[src/rtl/fetch_stage.sv]
// fetch_stage: MIPS instruction-fetch stage.
// Owns the PC, runs a req/ack handshake to a variable-latency instruction
// memory and presents one instruction at a time to the IF/ID register.
// Optional macro FETCH_TIMEOUT_EN adds an ack watchdog (TIMEOUT_CYCLES) with a
// sticky imem_err flag; without it S_WAIT waits forever and imem_err is 0.
module fetch_stage #(
  parameter logic [31:0] RESET_PC       = 32'h0040_0000,
  parameter int unsigned TIMEOUT_CYCLES = 255
) (
  input  logic        clk,
  input  logic        rst_n,
  input  logic        stall_f,
  input  logic        redirect_valid,
  input  logic [31:0] redirect_addr,
  output logic        imem_req,
  output logic [31:0] imem_addr,
  input  logic        imem_ack,
  input  logic [31:0] imem_rdata,
  output logic [31:0] instr_f,
  output logic [31:0] pc_plus_4_f,
  output logic        valid_f,
  output logic [31:0] pc_f,
  output logic        imem_err
);

  typedef enum logic [1:0] {S_REQ = 2'd0, S_WAIT = 2'd1, S_FULL = 2'd2} state_e;

  state_e      state_q, state_d;
  logic [31:0] pc_q, pc_d;
  logic        kill_q, kill_d;
  logic [31:0] instr_q, instr_d;
  logic [31:0] pc4_q, pc4_d;
  logic        valid_q, valid_d;
  logic [31:0] tgt;
  logic [31:0] pc_inc;

  // Targets are word-aligned; low bits from decode are dropped.
  assign tgt    = {redirect_addr[31:2], 2'b00};
  assign pc_inc = pc_q + 32'd4;

`ifdef FETCH_TIMEOUT_EN
  logic [7:0] cnt_q, cnt_d;
  logic       err_q, err_d;
  logic       timeout;
  // Fires on the TIMEOUT_CYCLES-th consecutive S_WAIT cycle without ack.
  assign timeout  = (cnt_q == 8'(TIMEOUT_CYCLES - 1));
  assign imem_err = err_q;
`else
  logic unused_timeout_cfg;
  assign unused_timeout_cfg = ^TIMEOUT_CYCLES;
  assign imem_err = 1'b0;
`endif

  // Next-state logic for the fetch FSM and its datapath registers.
  always_comb begin
    state_d = state_q;
    pc_d    = pc_q;
    kill_d  = kill_q;
    instr_d = instr_q;
    pc4_d   = pc4_q;
    valid_d = valid_q;
`ifdef FETCH_TIMEOUT_EN
    cnt_d   = cnt_q;
    err_d   = err_q;
`endif
    case (state_q)
      S_REQ: begin
        state_d = S_WAIT;
`ifdef FETCH_TIMEOUT_EN
        cnt_d   = '0;
`endif
        // The request going out now is wrong-path; remember to drop its data.
        kill_d  = redirect_valid;
        if (redirect_valid) pc_d = tgt;
      end
      S_WAIT: begin
        if (imem_ack) begin
          if (kill_q || redirect_valid) begin
            kill_d  = 1'b0;
            if (redirect_valid) pc_d = tgt;
            state_d = S_REQ;
          end else begin
            instr_d = imem_rdata;
            pc4_d   = pc_inc;
            valid_d = 1'b1;
            pc_d    = pc_inc;
            state_d = S_FULL;
          end
        end else begin
          // Newest redirect wins; the outstanding data will be discarded.
          if (redirect_valid) begin
            pc_d   = tgt;
            kill_d = 1'b1;
          end
`ifdef FETCH_TIMEOUT_EN
          if (timeout) begin
            err_d   = 1'b1;
            kill_d  = 1'b0;
            state_d = S_REQ;
          end else begin
            cnt_d = cnt_q + 8'd1;
          end
`endif
        end
      end
      S_FULL: begin
        if (redirect_valid) begin
          // Wrong-path instruction is dropped even under stall.
          valid_d = 1'b0;
          pc_d    = tgt;
          state_d = S_REQ;
        end else if (!stall_f) begin
          // Consumed this edge; the next request overlaps with the hand-off.
          valid_d = 1'b0;
          state_d = S_WAIT;
`ifdef FETCH_TIMEOUT_EN
          cnt_d   = '0;
`endif
        end
      end
      default: state_d = S_REQ;
    endcase
  end

  // State and datapath registers, asynchronous active-low reset.
  always_ff @(posedge clk or negedge rst_n) begin
    if (!rst_n) begin
      state_q <= S_REQ;
      pc_q    <= RESET_PC;
      kill_q  <= 1'b0;
      instr_q <= '0;
      pc4_q   <= '0;
      valid_q <= 1'b0;
`ifdef FETCH_TIMEOUT_EN
      cnt_q   <= '0;
      err_q   <= 1'b0;
`endif
    end else begin
      state_q <= state_d;
      pc_q    <= pc_d;
      kill_q  <= kill_d;
      instr_q <= instr_d;
      pc4_q   <= pc4_d;
      valid_q <= valid_d;
`ifdef FETCH_TIMEOUT_EN
      cnt_q   <= cnt_d;
      err_q   <= err_d;
`endif
    end
  end

  // Request strobe: S_REQ always, S_FULL only when the instruction is consumed.
  assign imem_req = rst_n &&
                    ((state_q == S_REQ) ||
                     (state_q == S_FULL && !redirect_valid && !stall_f));

  assign imem_addr   = pc_q;
  assign pc_f        = pc_q;
  assign instr_f     = instr_q;
  assign pc_plus_4_f = pc4_q;
  assign valid_f     = valid_q;

endmodule

[config.mk]
export PLATFORM = asap7
export DESIGN_NAME = fetch_stage
export DESIGN_NICKNAME = d
export VERILOG_FILES = /design/src/rtl/fetch_stage.sv
export SDC_FILE = /design/constraint.sdc
export NUM_CORES = 1
export LEC_CHECK = 0
export BUFFER_PORTS_ARGS = -buffer_cell BUFx2_ASAP7_75t_R
export CELL_PAD_IN_SITES_DETAIL_PLACEMENT = 1
export CELL_PAD_IN_SITES_GLOBAL_PLACEMENT = 2
export CORE_AREA = 1.2 1.2 21.3 13.5
export CORNER = TC
export CTS_CLUSTER_SIZE = 16
export DETAILED_ROUTE_END_ITERATION = 12
export DIE_AREA = 0 0 22.5 14.7
export PLACE_DENSITY = 0.83
export SYNTH_ARGS = -nofsm -noshare
export SYNTH_HDL_FRONTEND = slang
export SYNTH_SLANG_ARGS = --single-unit
[constraint.sdc]
# times in ps, capacitances in fF
create_clock -name clk -period 415 [get_ports clk]
set_clock_uncertainty 15 [all_clocks]
set_input_delay 0 -clock clk [delete_from_list [all_inputs] [get_ports clk]]
set_output_delay 0 -clock clk [all_outputs]
set_load 5 [all_outputs]
; Word level (Yosys, flattened, before mapping)
; Cells that the tools add are included.
[classes]
addsub = 1
eq_ne = 7
n_mux = 18
bitwise_logic = 1
n_reduce_logical = 16
[op_table]
columns = cell, count
row1 = $mux 32, 3
row2 = $pmux 32 s2, 1
row3 = $add 32x3->32 const B, 1
row4 = $ne 3x3->1 const B, 3
row5 = $mux 2, 4
row6 = $mux 1, 7
row7 = $pmux 2 s3, 1
row8 = $reduce_and 3->1, 2
row9 = $reduce_bool 2->1, 3
row10 = $ne 2x2->1 const B, 2
row11 = $pmux 1 s2, 2
row12 = $reduce_and 4->1, 1
row13 = $logic_and 1x1->1, 3
row14 = $eq 2x1->1 const B, 1
row15 = $eq 2x2->1 const B, 1
row16 = $logic_not 1->1, 2
row17 = $logic_not 2->1, 1
row18 = $logic_or 1x1->1, 2
row19 = $reduce_and 2->1, 1
row20 = $reduce_or 2->1, 1
row21 = $not 1->1, 1
[totals]
register_bits = 100
input_bits = 69
out_inout_bits = 131
elab_cells = 49

; Longest topological paths before layout
; Gate-level depths: netlist (run 1).
[depth]
ltp_word = 5
ltp_mapped = 7
depth_no_buf = 5

; Worst setup path after synthesis (run 1)
; No wires, ideal clock.
[synth_path]
path_type = flip-flop to flip-flop
start = register pc_q[2], in the netlist imem_addr[2]
end = register pc4_q[27], in the netlist pc_plus_4_f[27]
setup_ps = 8.5
arrival_ps = 330.3
path_slack_ps = 61.1
path_stages_with_launch = 7
synth_period_minus_slack_ps = 353.9
path_cell_list = DFFASRHQNx1 -> OR5x1 -> BUFx6f -> OR5x1 -> OR5x1 -> OA211x2 -> AO21x2
[synth_via]
elab_chain_cells = 1
[synth_lines]
columns = element, line
row1 = start: declaration, 29  ; logic [31:0] pc_q, pc_d;
row2 = start signal: assignment, 140  ; pc_q <= pc_d;
row3 = $add 32x3->32, 39  ; assign pc_inc = pc_q + 32'd4;
row4 = end signal: assignment, 143  ; pc4_q <= pc4_d;
row5 = end: declaration, 32  ; logic [31:0] pc4_q, pc4_d;
; No other way between the ends.
; A chain may end at the register's enable or synchronous reset.

; Worst setup path after layout (run 1)
[layout_path]
start = register pc_q[5], in the netlist imem_addr[5]
end = register pc_q[25], in the netlist imem_addr[25]
[layout_via]
elab_chain_cells = 4
[layout_lines]
columns = element, line
row1 = $add 32x3->32, 39
row2 = $mux 32, 78  ; if (kill_q || redirect_valid) begin
row3 = $mux 32, 77  ; if (imem_ack) begin
row4 = $pmux 32 s2, 66  ; case (state_q)
; No other way between the ends.

==> results.py, run 1 <==
metrics = {
    "status": {
        "status": "complete, no violations",
    },
    "clock_tree": {
        "cts_tree": "done",
        "root_buffer": "BUFx4",
        "insertion_delay_ps": 70,
        "cts.sinks": 100,
        "clockBufferDepth": 2,
        "path_clk_slew_ps": 32,
        "h-tree-depth": 3,
        "numCtsBuffers": 9,
    },
    "final_layout": {
        "area_growth_pct": 48.7,
        "fin_util_pct": 48.0,
        "nFillCells": 1809,
        "final_common_cell": "BUFx2",
        "n_antenna_cell": 0,
        "final_cell_mix": "BUFx2, INVx1, DFFASRHQNx1, TIEHIx1, AO21x1",
        "nets": 1164,
        "drive_above_1_share_pct": 52.2,
    },
    "global_route": {
        "grt_overflow": 0,
        "grt_pass1_vias": 6896,
        "grtUsageTotal_pct": 9.01,
        "grt_pass1_wl_um": 3720,
        "grt_max_degree": 66,
    },
    "timing": {
        "grt_setup_unrepaired": "no",
        "setup_ws_ps": 17.2,
        "tightest_slew_ps": 152,
        "slew_violations": 0,
        "period_minus_slack_ps": 398,
        "holdWs_ps": 1.46,
        "hold_viol": 0,
        "timing.max_slew.rel_slack_pct": 52.5,
        "period_share_pct": 95.9,
        "setup_viol": 0,
        "timing.fmax_mhz": 2510,
        "fin_tns_setup_ps": 0,
    },
    "synthesis": {
        "synth_seq_cells": 100,
        "synth-async-reset-ratio_pct": 100,
        "synth-xor-area-share_pct": 0.816,
        "synth-simple-area-share_pct": 17.1,
        "synth_compound_area_share_pct": 21.2,
        "yosysUniqueCellTypes": 33,
        "yosysTopAreaCell": "DFFASRHQNx1",
        "yosysWarningCount": 1,
        "yosysSeqAreaShare_pct": 48.2,
        "syn_area_um2": 78.6,
        "syn_avg_cell_area_um2": 0.135,
        "netlist.area_leader.share_pct": 48.2,
        "synthTopCellsByArea": "DFFASRHQNx1, AO21x1, BUFx2",
        "synth_comb_area_leader": "compound AO/OA/AOI/OAI gates",
        "yosys.area_share.adder_pct": 0,
        "postSynthCellCount": 584,
        "synthFlopType": "DFFASRHQNx1",
    },
    "die": {
        "start_util_pct": 32.3,
        "core_area_um2": 243,
        "die_h_um": 14.7,
        "dieWidth_um": 22.5,
        "io_pins": 200,
        "rows": 45,
        "floorplan.die_area_um2": 331,
    },
    "power_and_ir_drop": {
        "powerDensity_nw_per_um2": 12300,
        "leakage_nw": 86.7,
        "ir_drop_mv": 3.11,
        "p_sw_mw": 0.627,
        "seqPwrFrac_pct": 32.9,
        "p_int_mw": 0.806,
        "clock_power_share_pct": 12.1,
        "comb_power_share_pct": 54.9,
        "switching_share_pct": 43.8,
    },
    "critical_path": {
        "required_ps": 452,
        "startpoint_type": "flop",
        "cp_max_fo": 8,
        "critical_path_class": "flop to flop",
        "end_kind": "flop",
        "critPathArrivalTime_ps": 435,
    },
    "route": {
        "num_vias": 7495,
        "vias_per_cell": 6.30,
        "final_antenna_net_count": 0,
        "first_pass_iters": 3,
        "drc": 0,
        "drt_iter0_drc": 173,
        "drt_wl_total_um": 2520,
        "routedWlPerCell_um": 2.12,
    },
    "placement": {
        "pre_cts_ws_ps": 40.1,
        "hpwl_um": 1660,
        "place.gp.congestion": 0.542,
        "portBuffers": 196,
    },
    "job": {
        "maxCapViolations": 0,
    },
    "hold_path": {
        "hold_class": "primary input to flop",
    },
}
## power by group through the flow
stage / combinational [mW] / sequential [mW] / clock [mW]
2_1_floorplan: 0.508 / 0.467 / 0
6_report: 0.787 / 0.472 / 0.174
3_5_place_dp: 0.685 / 0.480 / 0
3_3_place_gp: 0.683 / 0.478 / 0
5_1_grt: 0.824 / 0.479 / 0.183
4_1_cts: 0.767 / 0.472 / 0.176
## critical path, cell delays in order, from the launching register on
cell	delay (ps)
DFFASRHQNx1	78
OR5x1	76
OR5x1	86
OR4x1	57
NAND2x1	17
AO222x2	29
BUFx2	18
## kinds of logic (layout without fill, tap and decap cells)
kind of cell	after synthesis	after routing
AND/OR/NAND/NOR	147	147
flip-flops	100	100
XOR/XNOR	4	4
other	2	101
buffers and inverters	178	595
AO/OA/AOI/OAI	153	153
## path summary, 6_finish.rpt
path,to,depth (start not counted),start,slack [ps]
max in group asynchronous,imem_addr[22],6,rst_n,288
hold reg to reg,pc_plus_4_f[21],1,pc_plus_4_f[21],40
hold / removal,imem_addr[12],6,redirect_addr[12],1
setup reg to reg,imem_addr[25],6,imem_addr[5],17
min in group asynchronous,instr_f[1],6,rst_n,9
setup / recovery,imem_addr[25],6,imem_addr[5],17
## stage by stage
step,power (mW),cells,cell area [µm²]
3_5_place_dp,1.16,914,96.1
5_1_grt,1.49,1190,117
4_1_cts,1.41,1117,112
6_report,1.43,1190,117
2_1_floorplan,0.975,683,82.9
3_3_place_gp,1.16,914,96.1
## final cells by class
| cell class | instances | area (µm²) | area share [%] |
|---|---|---|---|
| clock buffer | 12 | 1.50 | 1.28 |
| tap | 90 | 2.62 | 2.24 |
| multi-input combinational | 304 | 30.7 | 26.3 |
| sequential | 100 | 37.9 | 32.4 |
| inverter | 109 | 4.77 | 4.08 |
| timing repair buffer | 470 | 34.6 | 29.6 |
| tie | 101 | 4.42 | 3.78 |
| clock inverter | 4 | 0.350 | 0.299 |
## cells in the mapped netlist (all sizes together) (2+ instances only)
cell       instances
OR2                7
OA21              13
AND2              55
OR4               17
OA211              6
OR5                9
NAND2             27
AO221              9
OR3               14
BUF               69
AND3               8
AO21              72
INV              109
OAI21             10
DFFASRHQN        100
AOI21              4
OAI22              4
XNOR2              4
NOR2               8
AO32               8
AOI22              7
AO222              2
AO22              16
## repair_timing
action / CTS / global route
endpoints found under the hold margin: 153 / 27
hold buffers: 187 / 73
setup buffers: 0 / 0
resized for setup: 0 / 0
## per-layer routing
metal | vias up | global-route usage (%) | routed length (µm)
M7 | - | 0 | 0
M5 | 0 | 2.34 | 98
M1 | 2813 | - | -
M4 | 114 | 3.87 | 283
M3 | 494 | 16.6 | 1150
M6 | 0 | 0 | 0
M2 | 4074 | 21.3 | 995
## sequential cells by signal, summed over array words and instances (netlist names)
name         cells
kill_q           1
instr_f         32
pc_plus_4_f     32
imem_addr       32
state_q          2
valid_f          1
Power figures use the tool's default switching activity.
==> run 2, diff against run 1 <==
- CTS_BUF_LIST: default -> BUFx8_ASAP7_75t_R BUFx16f_ASAP7_75t_R
==> results.py, run 2 (synthesis results as in run 1) <==
metrics = {
    "hold_path": {
        "hp-start": "redirect_addr[12]",
        "min_to": "imem_addr[12]",
        "hold_class": "primary input to flop",
        "holdPathStages": 5,
    },
    "final_layout": {
        "n_antenna_cell": 0,
        "area_growth_pct": 42.9,
        "final_common_cell": "BUFx2",
        "final_cell_mix": "BUFx2, INVx1, DFFASRHQNx1, TIEHIx1, AO21x1",
        "drive_above_1_share_pct": 49.0,
        "nets": 1096,
    },
    "critical_path": {
        "critical_path_class": "flop to flop",
        "required_ps": 440,
        "startpoint_type": "flop",
        "r2r_end": "imem_addr[25]",
        "cp_max_fo": 8,
        "critPathArrivalTime_ps": 421,
        "reg2regPathDepth": 6,
        "end_kind": "flop",
        "r2r_setup_slack_ps": 19,
        "regToRegStartpoint": "imem_addr[5]",
    },
    "global_route": {
        "grt_max_degree": 66,
        "grt_pass1_wl_um": 3700,
        "grtUsageTotal_pct": 8.93,
        "grt_overflow": 0,
        "grt_pass1_vias": 6932,
    },
    "route": {
        "wl_m3_um": 1050,
        "final_antenna_net_count": 0,
        "vias_per_cell": 6.43,
        "num_vias": 7210,
        "drt_iter0_drc": 176,
        "wl_m2_um": 988,
        "first_pass_iters": 4,
        "routedWlPerCell_um": 2.15,
        "dr_wl_m4_um": 274,
        "drt_wl_total_um": 2420,
        "drc": 0,
    },
    "die": {
        "die_h_um": 14.7,
        "floorplan.die_area_um2": 331,
        "dieWidth_um": 22.5,
        "core_area_um2": 243,
        "start_util_pct": 32.3,
        "rows": 45,
        "io_pins": 200,
    },
    "clock_tree": {
        "cts.sinks": 100,
        "cts_tree": "done",
        "insertion_delay_ps": 57,
        "cts_resized": 0,
        "numCtsBuffers": 9,
        "root_buffer": "BUFx8",
        "h-tree-depth": 3,
        "cts_setup_buffers": 0,
        "path_clk_slew_ps": 20,
        "postCtsHoldBufs": 187,
        "clockBufferDepth": 2,
    },
    "power_and_ir_drop": {
        "comb_power_share_pct": 52.1,
        "clock_power_share_pct": 13.8,
        "p_int_mw": 0.775,
        "powerDensity_nw_per_um2": 12300,
        "p_sw_mw": 0.610,
        "switching_share_pct": 44.0,
        "seqPwrFrac_pct": 34.1,
        "power_mw": 1.39,
        "leakage_nw": 82.2,
        "ir_drop_mv": 3.47,
    },
    "timing": {
        "period_share_pct": 95.4,
        "grt_setup_unrepaired": "no",
        "tightest_slew_ps": 157,
        "setup_viol": 0,
        "timing.fmax_mhz": 2530,
        "timing.max_slew.rel_slack_pct": 50.9,
        "slew_violations": 0,
        "period_minus_slack_ps": 396,
        "fin_tns_setup_ps": 0,
        "hold_viol": 0,
    },
    "placement": {
        "place.gp.congestion": 0.542,
        "portBuffers": 196,
        "hpwl_um": 1660,
    },
    "status": {
        "status": "complete, no violations",
    },
    "job": {
        "maxCapViolations": 0,
    },
}
[run 2: area by class of cell]
class,instances,area (µm²)
Timing Repair Buffer,402,29.6
Multi-Input combinational cell,304,30.7
Tie cell,101,4.42
Fill cell,1760,131
Inverter,109,4.77
Clock inverter,6,0.467
Clock buffer,10,1.75
Tap cell,90,2.62
Sequential cell,100,37.9
[run 2: per-stage QoR]
step / area, µm² / hold slack [ps] / setup slack (ps) / utilization [%] / cells
3_3_place_gp: 96.1 / 5.59 / 43.2 / 39.5 / 914
6_report: 112 / 1.14 / 19.1 / 46.1 / 1122
5_1_grt: 112 / 0.112 / 11.2 / 46.1 / 1122
3_5_place_dp: 96.1 / 5.64 / 40.1 / 39.5 / 914
4_1_cts: 112 / -26.9 / 22.7 / 46.0 / 1117
2_1_floorplan: 82.9 / -41.7 / 61.1 / - / 683
[run 2: worst max-delay path by stage]
stage                 endpoint         start  slack [ps]  cells past startpoint
6_report         imem_addr[25]  imem_addr[5]          19                      6
4_1_cts          imem_addr[25]  imem_addr[5]          23                      6
5_1_grt          imem_addr[25]  imem_addr[5]          11                      6
3_5_place_dp     imem_addr[24]  imem_addr[5]          40                      5
3_3_place_gp     imem_addr[24]  imem_addr[5]          43                      5
2_1_floorplan  pc_plus_4_f[27]  imem_addr[2]          61                      6
[run 2: power by group through the flow]
stage | combinational, mW | sequential [mW] | clock, mW
after global placement | 0.683 | 0.478 | 0
after global routing | 0.755 | 0.479 | 0.204
after CTS | 0.724 | 0.473 | 0.195
final | 0.722 | 0.473 | 0.191
after detailed placement | 0.685 | 0.480 | 0
after floorplan | 0.508 | 0.467 | 0
[run 2: per-layer routing]
layer | share of wire [%] | GRT usage (%)
M2 | 41 | 21.3
M3 | 44 | 16.4
M4 | 11 | 3.74
M5 | 4.0 | 2.34
M6 | 0 | 0
M7 | 0 | 0
[run 2: critical path: stages (launching register included)]
cell,delay (ps)
DFFASRHQNx1,76
OR5x1,77
OR5x1,85
OR4x1,57
NAND2x1,17
AO222x2,29
BUFx2,18
==> run 3, diff against run 2 <==
- ABC_AREA: default -> 1
- CORE_AREA: 1.2 1.2 21.3 13.5 -> 1.2 1.2 21.8 13.8
- DIE_AREA: 0 0 22.5 14.7 -> 0 0 23 15
- PLACE_DENSITY: 0.83 -> 0.82
==> results.py, run 3 <==
metrics = {
    "critical_path": {
        "end_kind": "flop",
        "required_ps": 439,
        "r2r_setup_slack_ps": 69,
        "reg2regPathDepth": 8,
        "regToRegStartpoint": "state_q[0]",
        "startpoint_type": "flop",
        "r2r_end": "imem_addr[21]",
        "critPathArrivalTime_ps": 370,
        "critical_path_class": "flop to flop",
        "cp_max_fo": 83,
    },
    "clock_tree": {
        "postCtsHoldBufs": 196,
        "clockBufferDepth": 2,
        "h-tree-depth": 3,
        "cts_setup_buffers": 0,
        "insertion_delay_ps": 58,
        "cts.sinks": 100,
        "path_clk_slew_ps": 18,
        "numCtsBuffers": 9,
        "root_buffer": "BUFx8",
        "cts_tree": "done",
    },
    "die": {
        "core_area_um2": 255,
        "die_h_um": 15,
        "floorplan.die_area_um2": 345,
        "io_pins": 200,
        "rows": 46,
        "start_util_pct": 32.5,
        "dieWidth_um": 23,
    },
    "job": {
        "maxCapViolations": 0,
    },
    "route": {
        "wl_m2_um": 1030,
        "vias_per_cell": 5.99,
        "dr_wl_m4_um": 207,
        "drt_wl_total_um": 2440,
        "first_pass_iters": 3,
        "final_antenna_net_count": 0,
        "drt_iter0_drc": 100,
        "drc": 0,
        "num_vias": 7334,
        "wl_m3_um": 1090,
        "routedWlPerCell_um": 1.99,
    },
    "synthesis": {
        "synth_top_cells_by_count": "INVx1, DFFASRHQNx1, NOR2x1",
        "synth_seq_cells": 100,
        "yosysWarningCount": 1,
        "syn_avg_cell_area_um2": 0.133,
        "syn_area_um2": 82.8,
        "synthTopCellsByArea": "DFFASRHQNx1, NOR2x1, AO21x1",
        "yosysUniqueCellTypes": 30,
        "yosysTopAreaCell": "DFFASRHQNx1",
        "synthFlopType": "DFFASRHQNx1",
        "yosysSeqAreaShare_pct": 45.8,
        "yosys.cell_count.top_type": "INVx1",
        "netlist.area_leader.share_pct": 45.8,
        "postSynthCellCount": 625,
        "synth-async-reset-ratio_pct": 100,
    },
    "global_route": {
        "grt_max_degree": 84,
        "grt_overflow": 0,
        "grt_pass1_wl_um": 3730,
        "grt_pass1_vias": 6945,
        "grtUsageTotal_pct": 8.51,
    },
    "placement": {
        "portBuffers": 196,
        "place_area_um2": 100,
        "place.gp.congestion": 0.548,
        "hpwl_um": 1680,
    },
    "status": {
        "status": "complete, no violations",
    },
    "timing": {
        "period_minus_slack_ps": 346,
        "grt_setup_unrepaired": "no",
        "fin_tns_setup_ps": 0,
        "period_share_pct": 83.5,
        "timing.fmax_mhz": 2890,
        "setup_viol": 0,
        "hold_viol": 0,
        "tightest_slew_ps": 208,
        "timing.max_slew.rel_slack_pct": 34.9,
        "slew_violations": 0,
    },
    "hold_path": {
        "hold_class": "primary input to flop",
        "hp-start": "redirect_valid",
        "holdPathStages": 6,
        "min_to": "kill_q",
    },
    "final_layout": {
        "nets": 1197,
        "nFillCells": 1925,
        "n_antenna_cell": 0,
        "fin_util_pct": 47.4,
        "final_cell_mix": "BUFx2, INVx1, DFFASRHQNx1, TIEHIx1, NOR2x1",
        "fin_area_um2": 121,
        "drive_above_1_share_pct": 46.6,
        "area_growth_pct": 45.9,
        "final_common_cell": "BUFx2",
    },
    "power_and_ir_drop": {
        "ir_drop_mv": 3.22,
        "leakage_nw": 82.8,
        "powerDensity_nw_per_um2": 14100,
    },
}
## run 3: cell families (layout without fill, tap and decap cells)
logic type	after synthesis	in the layout	share of synthesized area (%)
AOI/OAI and AO/OA	162	162	21.2
xor gates and xnor gates	1	1	0.194
buffers and inverters	169	578	11.3
DFF	100	100	45.8
other	2	101	0.106
and+or+nand+nor	191	191	21.5
## run 3: through the flow
step / setup WS (ps) / cells / power [mW] / hold slack (ps)
final: 68.7 / 1225 / 1.71 / 1.76
after global routing: 47.5 / 1225 / 1.78 / 0.250
after floorplan: 141 / 724 / 1.20 / -41.7
after detailed placement: 94.9 / 962 / 1.41 / 9.84
after global placement: 102 / 962 / 1.40 / 9.61
after CTS: 64.6 / 1174 / 1.70 / -40.3
## run 3: worst max-delay path, stage by stage (launching register included)
cell,delay (ps)
DFFASRHQNx1,69
INVx2,25
NAND2x2,19
NOR3x2,20
BUFx6f,56
OA21x2,44
NAND2x1,15
AOI21x1,14
BUFx2,19
## run 3: worst max path at each step
stage | start | slack, ps | cells past startpoint | to
4_1_cts | state_q[0] | 65 | 9 | imem_addr[6]
5_1_grt | state_q[0] | 47 | 8 | imem_addr[21]
6_report | state_q[0] | 69 | 8 | imem_addr[21]
3_3_place_gp | state_q[0] | 102 | 7 | imem_addr[21]
3_5_place_dp | state_q[0] | 95 | 7 | imem_addr[2]
2_1_floorplan | imem_addr[2] | 141 | 7 | pc_plus_4_f[18]
## run 3: cell type report
type | instances | area (µm²) | share of cell area, %
clock buffer | 11 | 1.92 | 1.59
clock inverter | 5 | 0.321 | 0.265
inverter | 112 | 4.99 | 4.13
multi-input combinational | 354 | 35.5 | 29.3
sequential | 100 | 37.9 | 31.4
tap | 92 | 2.68 | 2.22
tie | 101 | 4.42 | 3.66
timing repair buffer | 450 | 33.1 | 27.4
## run 3: power breakdown
| group | leakage, nW | switching, mW | internal, mW |
|---|---|---|---|
| clock network | 2.93 | 0.100 | 0.0938 |
| registers | 17.1 | 0.113 | 0.438 |
| logic | 62.8 | 0.576 | 0.386 |
| total | 82.8 | 0.789 | 0.918 |
## run 3: routing by layer
layer / vias to the layer above / share of wire, % / track usage, %
M1: 2820 / - / -
M5: 0 / 4.5 / 2.54
M3: 383 / 45 / 15.6
M6: 0 / 0 / 0
M7: - / 0 / 0
M4: 128 / 8.5 / 3.20
M2: 4003 / 42 / 20.5
